--- config.mk ---
export PLATFORM = asap7
export DESIGN_NAME = alu_result_monitor
export DESIGN_NICKNAME = d
export VERILOG_FILES = /design/src/rtl/alu_mon_pkg.sv /design/src/rtl/mon_fifo.sv /design/src/rtl/alu_result_monitor.sv
export SDC_FILE = /design/constraint.sdc
export NUM_CORES = 1
export LEC_CHECK = 0
export BUFFER_PORTS_ARGS = -buffer_cell BUFx2_ASAP7_75t_R
export CORE_MARGIN = 1
export CORE_UTILIZATION = 60
export CORNER = BC
export DETAILED_ROUTE_END_ITERATION = 8
export GPL_ROUTABILITY_DRIVEN = 0
export HOLD_SLACK_MARGIN = 15.0
export PLACE_DENSITY_LB_ADDON = 0.12
export REMOVE_ABC_BUFFERS = 1
export SYNTH_ARGS = -nofsm -noshare
export SYNTH_HDL_FRONTEND = slang
export SYNTH_SLANG_ARGS = --single-unit
--- constraint.sdc ---
# times in ps, capacitances in fF
create_clock -name clk -period 800 [get_ports clk]
set_input_delay 160 -clock clk [delete_from_list [all_inputs] [get_ports clk]]
set_output_delay 160 -clock clk [all_outputs]
set_load 2 [all_outputs]
--- src/rtl/alu_mon_pkg.sv ---
// Shared definitions for the ALU result monitor: default widths, the layout
// of a buffered FIFO entry and the encoding of the overflow status FSM.
package alu_mon_pkg;

    localparam int DATA_W_DEF = 32;
    localparam int ERR_W_DEF  = 16;

    // An entry is {result, negative flag, zero flag, flag-check error}
    localparam int FLAG_BITS   = 3;
    localparam int ENTRY_W_DEF = DATA_W_DEF + FLAG_BITS;

    // Bit offsets of the fields inside one entry
    localparam int ERR_BIT  = 0;
    localparam int ZERO_BIT = 1;
    localparam int NEG_BIT  = 2;
    localparam int DATA_LSB = 3;

    typedef enum logic {
        ST_NORMAL     = 1'b0,
        ST_OVERFLOWED = 1'b1
    } status_state_t;

    function automatic int entry_width(input int data_w);
        return data_w + FLAG_BITS;
    endfunction

endpackage

--- src/rtl/mon_fifo.sv ---
// Generic synchronous first-word-fall-through FIFO. The head entry is read
// combinationally from the storage array, so it is visible on the cycle after
// it was written and the following entry is visible on the cycle after a pop.
// Pushes into a full FIFO without a same-cycle pop and pops from an empty
// FIFO are ignored.
module mon_fifo #(
    parameter int WIDTH = 35,
    parameter int DEPTH = 8
) (
    input  logic                       clk,
    input  logic                       reset,
    input  logic                       push,
    input  logic                       pop,
    input  logic [WIDTH-1:0]           din,
    output logic [WIDTH-1:0]           dout,
    output logic [$clog2(DEPTH):0]     count,
    output logic                       full,
    output logic                       empty
);

    localparam int PTR_W = $clog2(DEPTH);
    localparam int CNT_W = PTR_W + 1;

    logic [WIDTH-1:0] mem [DEPTH];
    logic [PTR_W-1:0] wr_ptr;
    logic [PTR_W-1:0] rd_ptr;
    logic             do_push;
    logic             do_pop;

    assign full    = (count == CNT_W'(DEPTH));
    assign empty   = (count == '0);
    assign do_pop  = pop & ~empty;
    assign do_push = push & (~full | do_pop);
    assign dout    = mem[rd_ptr];

    // Storage array: written at the tail, contents need no reset
    always_ff @(posedge clk) begin
        if (do_push) begin
            mem[wr_ptr] <= din;
        end
    end

    // Pointers wrap naturally at DEPTH; occupancy follows push/pop
    always_ff @(posedge clk) begin
        if (!reset) begin
            wr_ptr <= '0;
            rd_ptr <= '0;
            count  <= '0;
        end else begin
            if (do_push) begin
                wr_ptr <= wr_ptr + PTR_W'(1);
            end
            if (do_pop) begin
                rd_ptr <= rd_ptr + PTR_W'(1);
            end
            case ({do_push, do_pop})
                2'b10:   count <= count + CNT_W'(1);
                2'b01:   count <= count - CNT_W'(1);
                default: count <= count;
            endcase
        end
    end

endmodule

--- src/rtl/alu_result_monitor.sv ---
// Receiving end of the CPU result interface. Qualified samples of the ALU
// result and its N/Z flags are checked for flag consistency and buffered in a
// FWFT FIFO that drains over a valid/ready handshake. Samples arriving while
// the FIFO is full (and not popping) are dropped and flagged by a sticky
// overflow status; flag mismatches are counted in a saturating counter.
// Optional feature: define MON_CHANGE_ONLY_EN to qualify only samples that
// differ from the previously qualified one.
module alu_result_monitor
    import alu_mon_pkg::*;
#(
    parameter int DATA_W = DATA_W_DEF,
    parameter int DEPTH  = 8,
    parameter int ERR_W  = ERR_W_DEF
) (
    input  logic                   clk,
    input  logic                   reset,
    input  logic                   in_valid,
    input  logic [DATA_W-1:0]      alu_result,
    input  logic                   NegativeFlag,
    input  logic                   ZeroFlag,
    input  logic                   out_ready,
    input  logic                   clr_status,
    output logic                   out_valid,
    output logic [DATA_W-1:0]      out_data,
    output logic                   out_neg,
    output logic                   out_zero,
    output logic                   out_flag_err,
    output logic [$clog2(DEPTH):0] count,
    output logic                   full,
    output logic                   overflow,
    output logic [ERR_W-1:0]       err_count
);

    localparam int ENTRY_W = entry_width(DATA_W);
    localparam int CNT_W   = $clog2(DEPTH) + 1;

    logic               expected_z;
    logic               expected_n;
    logic               sample_err;
    logic               qualified;
    logic               pop;
    logic               push;
    logic               drop;
    logic [ENTRY_W-1:0] entry_in;
    logic [ENTRY_W-1:0] entry_head;
    logic [CNT_W-1:0]   fifo_count;
    logic               fifo_full;
    logic               fifo_empty;
    status_state_t      state;

    assign expected_z = (alu_result == '0);
    assign expected_n = alu_result[DATA_W-1];
    assign sample_err = (ZeroFlag != expected_z) | (NegativeFlag != expected_n);

`ifdef MON_CHANGE_ONLY_EN
    logic              have_last;
    logic [DATA_W+1:0] last_sample;
    logic [DATA_W+1:0] cur_sample;

    assign cur_sample = {alu_result, NegativeFlag, ZeroFlag};
    assign qualified  = in_valid & (~have_last | (cur_sample != last_sample));

    // Remember the last qualified sample, even when it ends up dropped
    always_ff @(posedge clk) begin
        if (!reset) begin
            have_last   <= 1'b0;
            last_sample <= '0;
        end else if (qualified) begin
            have_last   <= 1'b1;
            last_sample <= cur_sample;
        end
    end
`else
    assign qualified = in_valid;
`endif

    assign pop  = ~fifo_empty & out_ready;
    assign push = qualified & (~fifo_full | pop);
    assign drop = qualified & fifo_full & ~pop;

    // Pack one sample into the FIFO entry layout
    always_comb begin
        entry_in                       = '0;
        entry_in[DATA_LSB +: DATA_W]   = alu_result;
        entry_in[NEG_BIT]              = NegativeFlag;
        entry_in[ZERO_BIT]             = ZeroFlag;
        entry_in[ERR_BIT]              = sample_err;
    end

    mon_fifo #(
        .WIDTH (ENTRY_W),
        .DEPTH (DEPTH)
    ) u_fifo (
        .clk   (clk),
        .reset (reset),
        .push  (push),
        .pop   (pop),
        .din   (entry_in),
        .dout  (entry_head),
        .count (fifo_count),
        .full  (fifo_full),
        .empty (fifo_empty)
    );

    // Present the head entry; outputs read as zero while the FIFO is empty
    always_comb begin
        out_valid    = ~fifo_empty;
        out_data     = '0;
        out_neg      = 1'b0;
        out_zero     = 1'b0;
        out_flag_err = 1'b0;
        if (!fifo_empty) begin
            out_data     = entry_head[DATA_LSB +: DATA_W];
            out_neg      = entry_head[NEG_BIT];
            out_zero     = entry_head[ZERO_BIT];
            out_flag_err = entry_head[ERR_BIT];
        end
    end

    assign count    = fifo_count;
    assign full     = fifo_full;
    assign overflow = (state == ST_OVERFLOWED);

    // Overflow status: a drop always wins over a same-cycle clear
    always_ff @(posedge clk) begin
        if (!reset) begin
            state <= ST_NORMAL;
        end else begin
            case (state)
                ST_NORMAL: begin
                    if (drop) begin
                        state <= ST_OVERFLOWED;
                    end
                end
                ST_OVERFLOWED: begin
                    if (clr_status && !drop) begin
                        state <= ST_NORMAL;
                    end
                end
                default: state <= ST_NORMAL;
            endcase
        end
    end

    // Saturating mismatch counter; a same-cycle error survives a clear
    always_ff @(posedge clk) begin
        if (!reset) begin
            err_count <= '0;
        end else if (clr_status) begin
            err_count <= (qualified && sample_err) ? ERR_W'(1) : '0;
        end else if (qualified && sample_err && (err_count != {ERR_W{1'b1}})) begin
            err_count <= err_count + ERR_W'(1);
        end
    end

endmodule
==> summary.md, run 1 <==
| Metric | Value |
|---|---|
| Seq/Total Area, Yosys | 0.429 |
| Sw frac | 0.306 |
| Die Y | 20.7 um |
| Seq pwr share | 0.439 |
| Vias per cell | 7.58 |
| Post-synth design cell area | 211 sq um |
| Synth Warn # | 1 |
| # DRC | 0 |
| Maximum VDD drop | 2.68 mV |
| Rows | just under 70 |
| Clock tree buffer depth | 3 |
| MaxCap Viol Count | 0 |
| Crit share post-route | 0.730 |
| Reg-to-Reg Start | u_fifo.count[0] |
| Slew Viols, Final | 0 |
| Antenna viol nets, final | 0 |
| Avg Inst Size Synth | 0.123 sq um |
| Final hold vios | 0 |
| Pwr per Cell Area | 10700 nW/um^2 |
| Startpoint Class | flop |
| Clock transition at the registers of the reported paths | 12 ps |
| Vias in the first global route | 12800 |
| Remaining Overflow, GRT | 0 |
| Seq cells post-synth | 310 |
| Outcome | completed |
| WS Path Type | reg -> out |
| Lkg Pwr | 0.141 uW |
| Nets | 1745 |
| I/O pin cnt | 97 |
| Unrepaired setup endpoints after global routing | false |
| H-tree depth | 2 |
| Resize count post-CTS | 0 |
| IO buf count | 96 |
| Peak Freq | 1.71 GHz |
| Yosys cell types | 27 |
| Setup bufs post-CTS | 0 |
| Width of the die | 20.7 um |
| Post-DP HPWL | 2310 um |
| Synth top area cells | DFFHQNx1, AO21x1, OA211x2, NAND2x1, NOR2x1 |
| Placed Cells | between 1500 and 2000 |
| CP endpoint kind | output pin |
| Critical path peak fanout | 71 |
| Arrival time worst endpoint | between 400 and 500 ps |
| Worst-Margin Slew | between 200 and 300 ps |
| Psw | ~710 uW |
| Synth top area share | 0.429 |
| Core area | 348 sq um |
| Hold Path Stages | 2 |
| Initial core utilization | 0.605 |
| Worst r2r dst | u_fifo.mem[7][0] |
| Area grow syn2layout | 4.01% |
| Post-synthesis instance total | approximately 1700 |
| WL final | 4000 um |
| Min-delay src | u_fifo.mem[3][30] |
| Hold slack | 45.2 ps |
| CTS tree | built |
| Worst Skew | 5.53 ps |
| Most frequent cells in the layout | DFFHQNx1, AO21x1, NAND2x1 |
| Clk root buf | BUFx4 |
| Slew headroom | 0.197 |
| Final setup viols | 0 |
| Via count | 14200 |
| Global-route usage over all layers | 0.110 |
| Reg2Reg Setup Slack | approximately 390 ps |
| Share of post-route cells with drive strength above 1 | 0.284 |
| Worst-Skew Late Latency | roughly 70 ps |
| Die area | 430 sq um |
| Largest net degree at the start of global routing | between 80 and 90 |
| Final min period | 584 ps |
| Initial DRT Pass Iterations | 4 |
| Min-Delay Endpoint | u_fifo.mem[3][30] |
| Routed len/inst | ~2.1 um |
| Commonest non-fill, non-tap cell in the layout | DFFHQNx1 |
| Hold_buf cts | 0 |
| Depth of the worst register-to-register path | 7 |
| CTS Sinks | between 300 and 400 |
| Post-Layout Cell Count | about 1900 |
| Gate power share | 0.366 |
| Num CTS Buffers | 36 |
| First-pass GRT wire length | between 6000 and 7000 um |
| Pint | 1620 uW |
| Min-Delay Path Class | reg -> reg |
| Post-synth top area cell | DFFHQNx1 |
| Ant diodes | 0 |
| Clk pwr share | 0.195 |
| Worst EP required | 640 ps |
| Initial drt markers | 369 |
[power groups by stage]
stage	clock (uW)	sequential (uW)	combinational, uW
after floorplan	0	1070	772
after global placement	0	1040	845
after detailed placement	0	1040	849
after CTS	460	1020	855
after global routing	478	1030	895
final	456	1020	855
[per-stage QoR]
| step | util | worst slack [ps] | total power, uW | area, sq um | TNS, ps |
|---|---|---|---|---|---|
| 2_1_floorplan | - | -133 | 1840 | 199 | -4638 |
| 3_3_place_gp | 0.605 | 273 | 1890 | 211 | 0 |
| 3_5_place_dp | 0.605 | 269 | 1890 | 211 | 0 |
| 4_1_cts | 0.630 | 222 | 2340 | 219 | 0 |
| 5_1_grt | 0.630 | 199 | 2410 | 219 | 0 |
| 6_report | 0.630 | 216 | 2340 | 219 | 0 |
[flip-flops by register name, indices dropped and copies added, names as in the netlist, named ones only]
register	count
u_fifo.wr_ptr	3
u_fifo.rd_ptr	3
err_count	16
u_fifo.count	4
u_fifo.mem	280
overflow	1
[routing by layer]
| metal | routed length [um] | vias to the layer above | track usage |
|---|---|---|---|
| M7 | 0 | - | 0 |
| M6 | 0 | 0 | 0 |
| M5 | 86 | 0 | 0.0191 |
| M4 | 371 | 96 | 0.0262 |
| M3 | 1890 | 708 | 0.220 |
| M2 | 1650 | 7762 | 0.271 |
| M1 | - | 5602 | - |
[area by class of cell]
class | count | area, sq um
tap | 138 | 4.02
fill | 1908 | 129
clock buffer | 64 | 8.50
inverter | 178 | 7.79
sequential | 310 | 90.4
timing repair buffer | 106 | 8.05
multi-input combinational | 1072 | 100
[synthesized netlist by cell type (all sizes together)]
master	count
XNOR2	3
AOI211	2
BUF	158
NAND2	194
NOR2	148
DFFHQN	310
OA21	48
OR2	3
AND4	4
OA211	148
AOI21	2
XOR2	3
AO221	1
OAI21	5
INV	178
OR3	79
AND2	108
FA	2
OR5	7
AND3	53
AO21	251
OR4	11
[critical path, cell delays in order, from the launching register on]
cell      delay (ps)
DFFHQNx1          36
BUFx3             52
INVx1             90
BUFx3             53
OA211x2           44
OR3x1             21
AND3x1            14
BUFx2             16
[worst max-delay path by stage]
stage,start,end,slack (ps)
after floorplan,flop,out_data[0],-133
after global placement,in_valid,u_fifo.mem[7][0],273
after detailed placement,in_valid,u_fifo.mem[7][0],269
after CTS,flop,out_data[14],222
after global routing,flop,out_data[14],199
final,flop,out_data[26],216
[cells by family (layout without fill, tap and decap cells)]
| kind of cell | count (synthesis) | in the layout | share of synthesized area |
|---|---|---|---|
| simple gates | 607 | 607 | 0.254 |
| compound gates | 457 | 457 | 0.216 |
| buf+inv | 336 | 348 | 0.0949 |
| flops | 310 | 310 | 0.429 |
| xor+xnor | 6 | 6 | 0.00457 |
| fa+ha+maj | 2 | 2 | 0.00194 |
Power figures use the tool's default switching activity.
==> inputs of run 2 (changes only) <==
--- a/config.mk
+++ b/config.mk
@@ -7,7 +7,7 @@
 export LEC_CHECK = 0
 export BUFFER_PORTS_ARGS = -buffer_cell BUFx2_ASAP7_75t_R
 export CORE_MARGIN = 1
-export CORE_UTILIZATION = 60
+export CORE_UTILIZATION = 55
 export CORNER = BC
 export DETAILED_ROUTE_END_ITERATION = 8
 export GPL_ROUTABILITY_DRIVEN = 0
==> constraint.sdc (replaced) <==
# times in ps, capacitances in fF
create_clock -name clk -period 480 [get_ports clk]
set_input_delay 96 -clock clk [delete_from_list [all_inputs] [get_ports clk]]
set_output_delay 96 -clock clk [all_outputs]
set_load 2 [all_outputs]
==> run 2 against run 1 <==
Against the previous run:
- register-to-register slack got worse by 210 ps
- first-iteration DRC count shrank 13%
- final area up 1.6%
- sequential share of layout area fell by 0.65 points
- routed wire length grew 8.6%
- setup slack worse by 170 ps
- clock-buffer cell count grew 1
==> summary.md, run 2 (synthesized netlist as in run 1, its figures left out) <==
| Metric | Value |
|---|---|
| Worst-Skew Late Latency | 73 ps |
| Seq pwr share | 0.423 |
| WS Path Type | reg -> out |
| Outcome | completed |
| Gate power share | 0.362 |
| WL final | between 4000 and 5000 um |
| Nets | 1766 |
| MaxCap Viol Count | 0 |
| Maximum VDD drop | 4.24 mV |
| Largest Register | u_fifo.mem |
| Pre-CTS setup slack | 102 ps |
| Register Area | between 90 and 100 sq um |
| Sw frac | 0.304 |
| Num CTS Buffers | 38 |
| Remaining Overflow, GRT | 0 |
| Via count | 14400 |
| Die Y | 21.6 um |
| Commonest non-fill, non-tap cell in the layout | DFFHQNx1 |
| Worst EP required | 384 ps |
| Rows | 72 |
| Initial core utilization | 0.555 |
| Width of the die | 21.6 um |
| Clock tree buffer depth | 3 |
| H-tree depth | 2 |
| CTS tree | built |
| Most frequent cells in the layout | DFFHQNx1, AO21x1, NAND2x1 |
| Resize count post-CTS | 0 |
| CP endpoint kind | output pin |
| Global-route usage over all layers | 0.113 |
| Largest net degree at the start of global routing | 72 |
| Critical path peak fanout | between 50 and 60 |
| Vias in the first global route | 12800 |
| Lkg Pwr | 0.145 uW |
| Clk pwr share | 0.215 |
| # DRC | 0 |
| Arrival time worst endpoint | 338 ps |
| Routed len/inst | 2.29 um |
| Crit share post-route | 0.904 |
| Core area | 380 sq um |
| Slew headroom | 0.197 |
| Worst Skew | ~4.5 ps |
| Final min period | between 400 and 500 ps |
| Slew Viols, Final | 0 |
| Vias per cell | 7.60 |
| Post-DP HPWL | 2470 um |
| IO buf count | 96 |
| Core Util, Final | 0.586 |
| Multi-input logic area | roughly 100 sq um |
| Psw | approximately 1200 uW |
| Pint | 2790 uW |
| # fillers | between 2000 and 2500 |
| Share of post-route cells with drive strength above 1 | 0.292 |
| Worst-Margin Slew | 257 ps |
| Initial drt markers | 321 |
| Antenna viol nets, final | 0 |
| Final hold vios | 0 |
| Peak Freq | 2.30 GHz |
| Die area | ~470 sq um |
| Placed instance area | 213 sq um |
| Largest registers | u_fifo.mem x280, err_count x16, u_fifo.count x4 |
| Initial DRT Pass Iterations | 4 |
| First-pass GRT wire length | 6700 um |
| Final setup viols | 0 |
| Setup TNS after final layout | 0 ps |
| Clk root buf | BUFx4 |
| Clock transition at the registers of the reported paths | ~12 ps |
| Hold_buf cts | 0 |
| Startpoint Class | flop |
| Unrepaired setup endpoints after global routing | false |
| Min-Delay Path Class | reg -> reg |
| Area grow syn2layout | 5.69% |
| Final Cell Area | 223 sq um |
| Max reg flops | 280 |
| Pwr per Cell Area | 18000 nW/um^2 |
| I/O pin cnt | 97 |
| Setup bufs post-CTS | 0 |
| CTS Sinks | 310 |
| Fin worst setup slack | 46.0 ps |
| Ant diodes | 0 |
-- run 2: changes by cell type in the layout (fill, tap and decap cells not counted), sizes merged --
cell,delta
BUF,+20
-- run 2: final timing paths --
path / slack [ps] / start / cells after the start / end
min reg2reg: 45 / u_fifo.mem[1][33] / 2 / u_fifo.mem[1][33]
max: 46 / flop / 5 / out_data[17]
max reg2reg: 183 / u_fifo.count[2] / 8 / u_fifo.mem[6][4]
min: 45 / u_fifo.mem[1][33] / 2 / u_fifo.mem[1][33]
-- run 2: metal layers --
metal	up-vias	GRT usage	routed length [um]
M2	7897	0.280	1810
M3	734	0.219	2010
M6	0	0	0
M4	111	0.0272	394
M1	5643	-	-
M7	-	0	0
M5	0	0.0271	126
-- run 2: final cells by class --
cell class / instances / share of cell area
flip-flops and latches: 310 / 0.406
multi-input cells: 1072 / 0.451
inverters: 178 / 0.0350
repair buffers: 125 / 0.0452
well taps: 144 / 0.0189
clock buffers: 65 / 0.0442
-- run 2: through the flow --
step,cells,total power (uW),hold WS [ps]
2_1_floorplan,1560,3070,43.4
3_3_place_gp,1829,3170,44.5
3_5_place_dp,1829,3180,44.6
4_1_cts,1894,4020,42.2
5_1_grt,1894,4140,40.1
6_report,1894,4010,45.2
-- run 2: critical path, stage by stage, from the launching register on --
cell,delay (ps)
DFFHQNx3,97
BUFx6f,42
OA211x2,38
OR3x1,22
AND3x1,14
BUFx2,16
-- run 2: power groups by stage --
stage,clock [uW],sequential (uW),combinational [uW]
6_report,862,1700,1450
3_5_place_dp,0,1730,1450
3_3_place_gp,0,1730,1440
2_1_floorplan,0,1790,1290
4_1_cts,869,1700,1460
5_1_grt,899,1710,1520
==> inputs of run 3 (changes only) <==
--- a/config.mk
+++ b/config.mk
@@ -6,8 +6,10 @@
 export NUM_CORES = 1
 export LEC_CHECK = 0
 export BUFFER_PORTS_ARGS = -buffer_cell BUFx2_ASAP7_75t_R
+export CELL_PAD_IN_SITES_DETAIL_PLACEMENT = 0
+export CELL_PAD_IN_SITES_GLOBAL_PLACEMENT = 1
 export CORE_MARGIN = 1
-export CORE_UTILIZATION = 55
+export CORE_UTILIZATION = 40
 export CORNER = BC
 export DETAILED_ROUTE_END_ITERATION = 8
 export GPL_ROUTABILITY_DRIVEN = 0
@@ -16,4 +18,6 @@
 export REMOVE_ABC_BUFFERS = 1
 export SYNTH_ARGS = -nofsm -noshare
 export SYNTH_HDL_FRONTEND = slang
+export SYNTH_HIERARCHICAL = 1
+export SYNTH_MINIMUM_KEEP_SIZE = 0
 export SYNTH_SLANG_ARGS = --single-unit
==> run 3 against run 2 <==
Against the previous run:
- clock power decreased by 7.8%
- first-iteration DRC count decreased by 9.3%
- clock skew increased by 3.7 ps
- synthesized cell count increased by 6.0%
- maximum frequency increased by 2.4%
- final area increased by 4.1%
- sequential power decreased by 16%
- worst hold slack got worse by 1.2 ps
- largest cell class unchanged
- highest routed layer unchanged
==> summary.md, run 3 <==
| Metric | Value |
|---|---|
| Arrival time worst endpoint | 328 ps |
| Clk pwr share | 0.232 |
| Worst Skew | 8.17 ps |
| Pwr per Cell Area | about 15000 nW/um^2 |
| Commonest non-fill, non-tap cell in the layout | AO21x1 |
| Placed Cells | between 1500 and 2000 |
| Peak Freq | 2.36 GHz |
| Max reg flops | 280 |
| First-pass GRT wire length | 7890 um |
| Final min period | 424 ps |
| Rows | 86 |
| Resize count post-CTS | 0 |
| Avg Inst Size Synth | 0.121 sq um |
| Min-Delay Path Class | reg -> reg |
| Maximum VDD drop | 4.06 mV |
| Most frequent cells in the layout | AO21x1, DFFHQNx1, INVx1 |
| Buffers & Inverters on Critical Path | 2 |
| Crit-path max cell delay | 86 ps |
| # DRC | 0 |
| I/O pin cnt | 97 |
| Largest Register | u_fifo/mem |
| H-tree depth | 1 |
| Worst EP required | 384 ps |
| Worst-path cell chain | BUFx3 -> OA211x2 -> OR3x1 -> OA21x2 -> AND2x2 -> BUFx2 |
| Gate power share | 0.353 |
| Core area | 544 sq um |
| Antenna viol nets, final | 0 |
| CTS tree | built |
| Slew Viols, Final | 0 |
| Final Cell Area | 232 sq um |
| WS Path Type | reg -> out |
| Outcome | completed |
| Placed instance area | about 220 sq um |
| Worst-Skew Late Latency | 70 ps |
| Yosys cell types | 33 |
| Synth async-reset ratio | 0 |
| CTS Sinks | 310 |
| Post-synthesis instance total | 1821 |
| Post-DP HPWL | 2940 um |
| Final hold vios | 0 |
| Clock tree buffer depth | 3 |
| Largest net degree at the start of global routing | 102 |
| Seq/Total Area, Yosys | 0.410 |
| CP endpoint kind | output pin |
| Initial core utilization | 0.406 |
| Num CTS Buffers | 19 |
| Startpoint Class | flop |
| WL final | 5260 um |
| Post-synth design cell area | 221 sq um |
| Main combinational cell family by area after synthesis | compound AO/OA/AOI/OAI gates |
| Simple-gate share of the synthesized area | 0.188 |
| Share of post-route cells with drive strength above 1 | 0.218 |
| Synth Warn # | 33 |
| Setup TNS after final layout | 0 ps |
| Initial DRT Pass Iterations | 4 |
| Ant diodes | 0 |
| Hold slack | 44.0 ps |
| Initial drt markers | roughly 290 |
| Unrepaired setup endpoints after global routing | false |
| Sw frac | 0.309 |
| Slew headroom | 0.359 |
| Synth top area cells | DFFHQNx1, AO21x1, OA211x2, AND3x1, AOI21x1 |
| Power Total | 3430 uW |
| Crit share post-route | 0.883 |
| Adder-cell area share of the yosys netlist | 0.000925 |
| Clk root buf | BUFx8 |
| Final setup viols | 0 |
| Seq cells post-synth | 310 |
| Critical path peak fanout | 37 |
| Width of the die | 25.5 um |
| Crit-path leading delay family | flip-flops |
| Area grow syn2layout | 5.09% |
| Die area | ~650 sq um |
| Via count | 15400 |
| Seq pwr share | 0.415 |
| Die Y | about 25 um |
| Xor-xnor portion of the synthesized cell area | 0.00291 |
| IO buf count | 96 |
| Largest registers | u_fifo/mem x280, err_count x16, u_fifo/count x4 |
| Main synth FF type | DFFHQNx1 |
| Compound-Gate Fraction of Synth Area | 0.294 |
| Lkg Pwr | 0.146 uW |
| Synth top area share | 0.410 |
| Vias per cell | between 7 and 8 |
| Top post-synthesis cells by count | AO21x1, DFFHQNx1, INVx1, AND3x1, OA211x2 |
| Hold_buf cts | 0 |
| Count leader, synth | AO21x1 |
| Global-route usage over all layers | 0.0962 |
| Setup bufs post-CTS | 0 |
| MaxCap Viol Count | 0 |
| Vias in the first global route | about 14000 |
| Routed len/inst | 2.62 um |
| Post-Layout Cell Count | 2006 |
| Clock transition at the registers of the reported paths | around 12 ps |
| Worst-Margin Slew | 205 ps |
| Psw | about 1100 uW |
| Remaining Overflow, GRT | 0 |
| Nets | 1863 |
| Pint | 2370 uW |
| Worst path slowest cell | DFFHQNx3 |
| Post-synth top area cell | DFFHQNx1 |
[run 3: changes by cell type after synthesis, moves of 63 or more]
cell / before / now
NOR2x1: 148 / 77
AOI21x1: 2 / 109
AO21x1: 251 / 347
NAND2x1: 194 / 114
AND3x1: 52 / 152
AND2x2: 108 / 45
INVx1: 178 / 249
[run 3: cell type report]
type,instances,area [sq um]
fill,2774,312
timing repair buffer,128,10.5
tap,172,5.02
clock buffer,29,7.28
clock inverter,3,0.569
multi-input combinational,1115,107
inverter,249,10.9
sequential,310,90.5
[run 3: final timing paths]
check	depth (start not counted)	from	slack [ps]	to
max reg2reg	9	u_fifo/count[3]	109	u_fifo/mem[7][5]
max	6	flop	56	out_data[10]
min	1	u_fifo/wr_ptr[1]	44	u_fifo/wr_ptr[1]
min reg2reg	1	u_fifo/wr_ptr[1]	44	u_fifo/wr_ptr[1]
[run 3: worst register-to-register path, delay by kind of cell (launching register included)]
| family | cells | stage delay (ps) |
|---|---|---|
| and+or+nand+nor | 6 | 211 |
| DFF | 1 | 60 |
| buffers and inverters | 2 | 64 |
| AOI/OAI and AO/OA | 1 | 29 |
[run 3: cell families (layout without fill, tap and decap cells)]
kind of cell | count (synthesis) | in the layout
compound gates | 645 | 645
flops | 310 | 310
buf+inv | 396 | 409
simple gates | 465 | 465
xor+xnor | 4 | 4
fa+ha+maj | 1 | 1
[run 3: per-layer routing]
| metal | track usage | wire length [um] | share of wire |
|---|---|---|---|
| M2 | 0.239 | 2350 | 0.45 |
| M3 | 0.193 | 2470 | 0.47 |
| M4 | 0.0178 | 325 | 0.062 |
| M5 | 0.0171 | 127 | 0.024 |
| M6 | 0 | 0 | 0 |
| M7 | 0 | 0 | 0 |
[run 3: stage by stage]
step                utilization  setup WS [ps]
floorplan                     -           -329
global placement          0.412            109
detailed placement        0.412            106
CTS                       0.426           52.1
global route              0.426           40.7
finish                    0.426           56.1
[run 3: power by group through the flow]
stage	Combinational, uW	Sequential, uW	Clock (uW)
3_3_place_gp	1210	1460	0
2_1_floorplan	1030	1510	0
5_1_grt	1280	1430	830
3_5_place_dp	1210	1460	0
6_report	1210	1420	795
4_1_cts	1210	1430	805
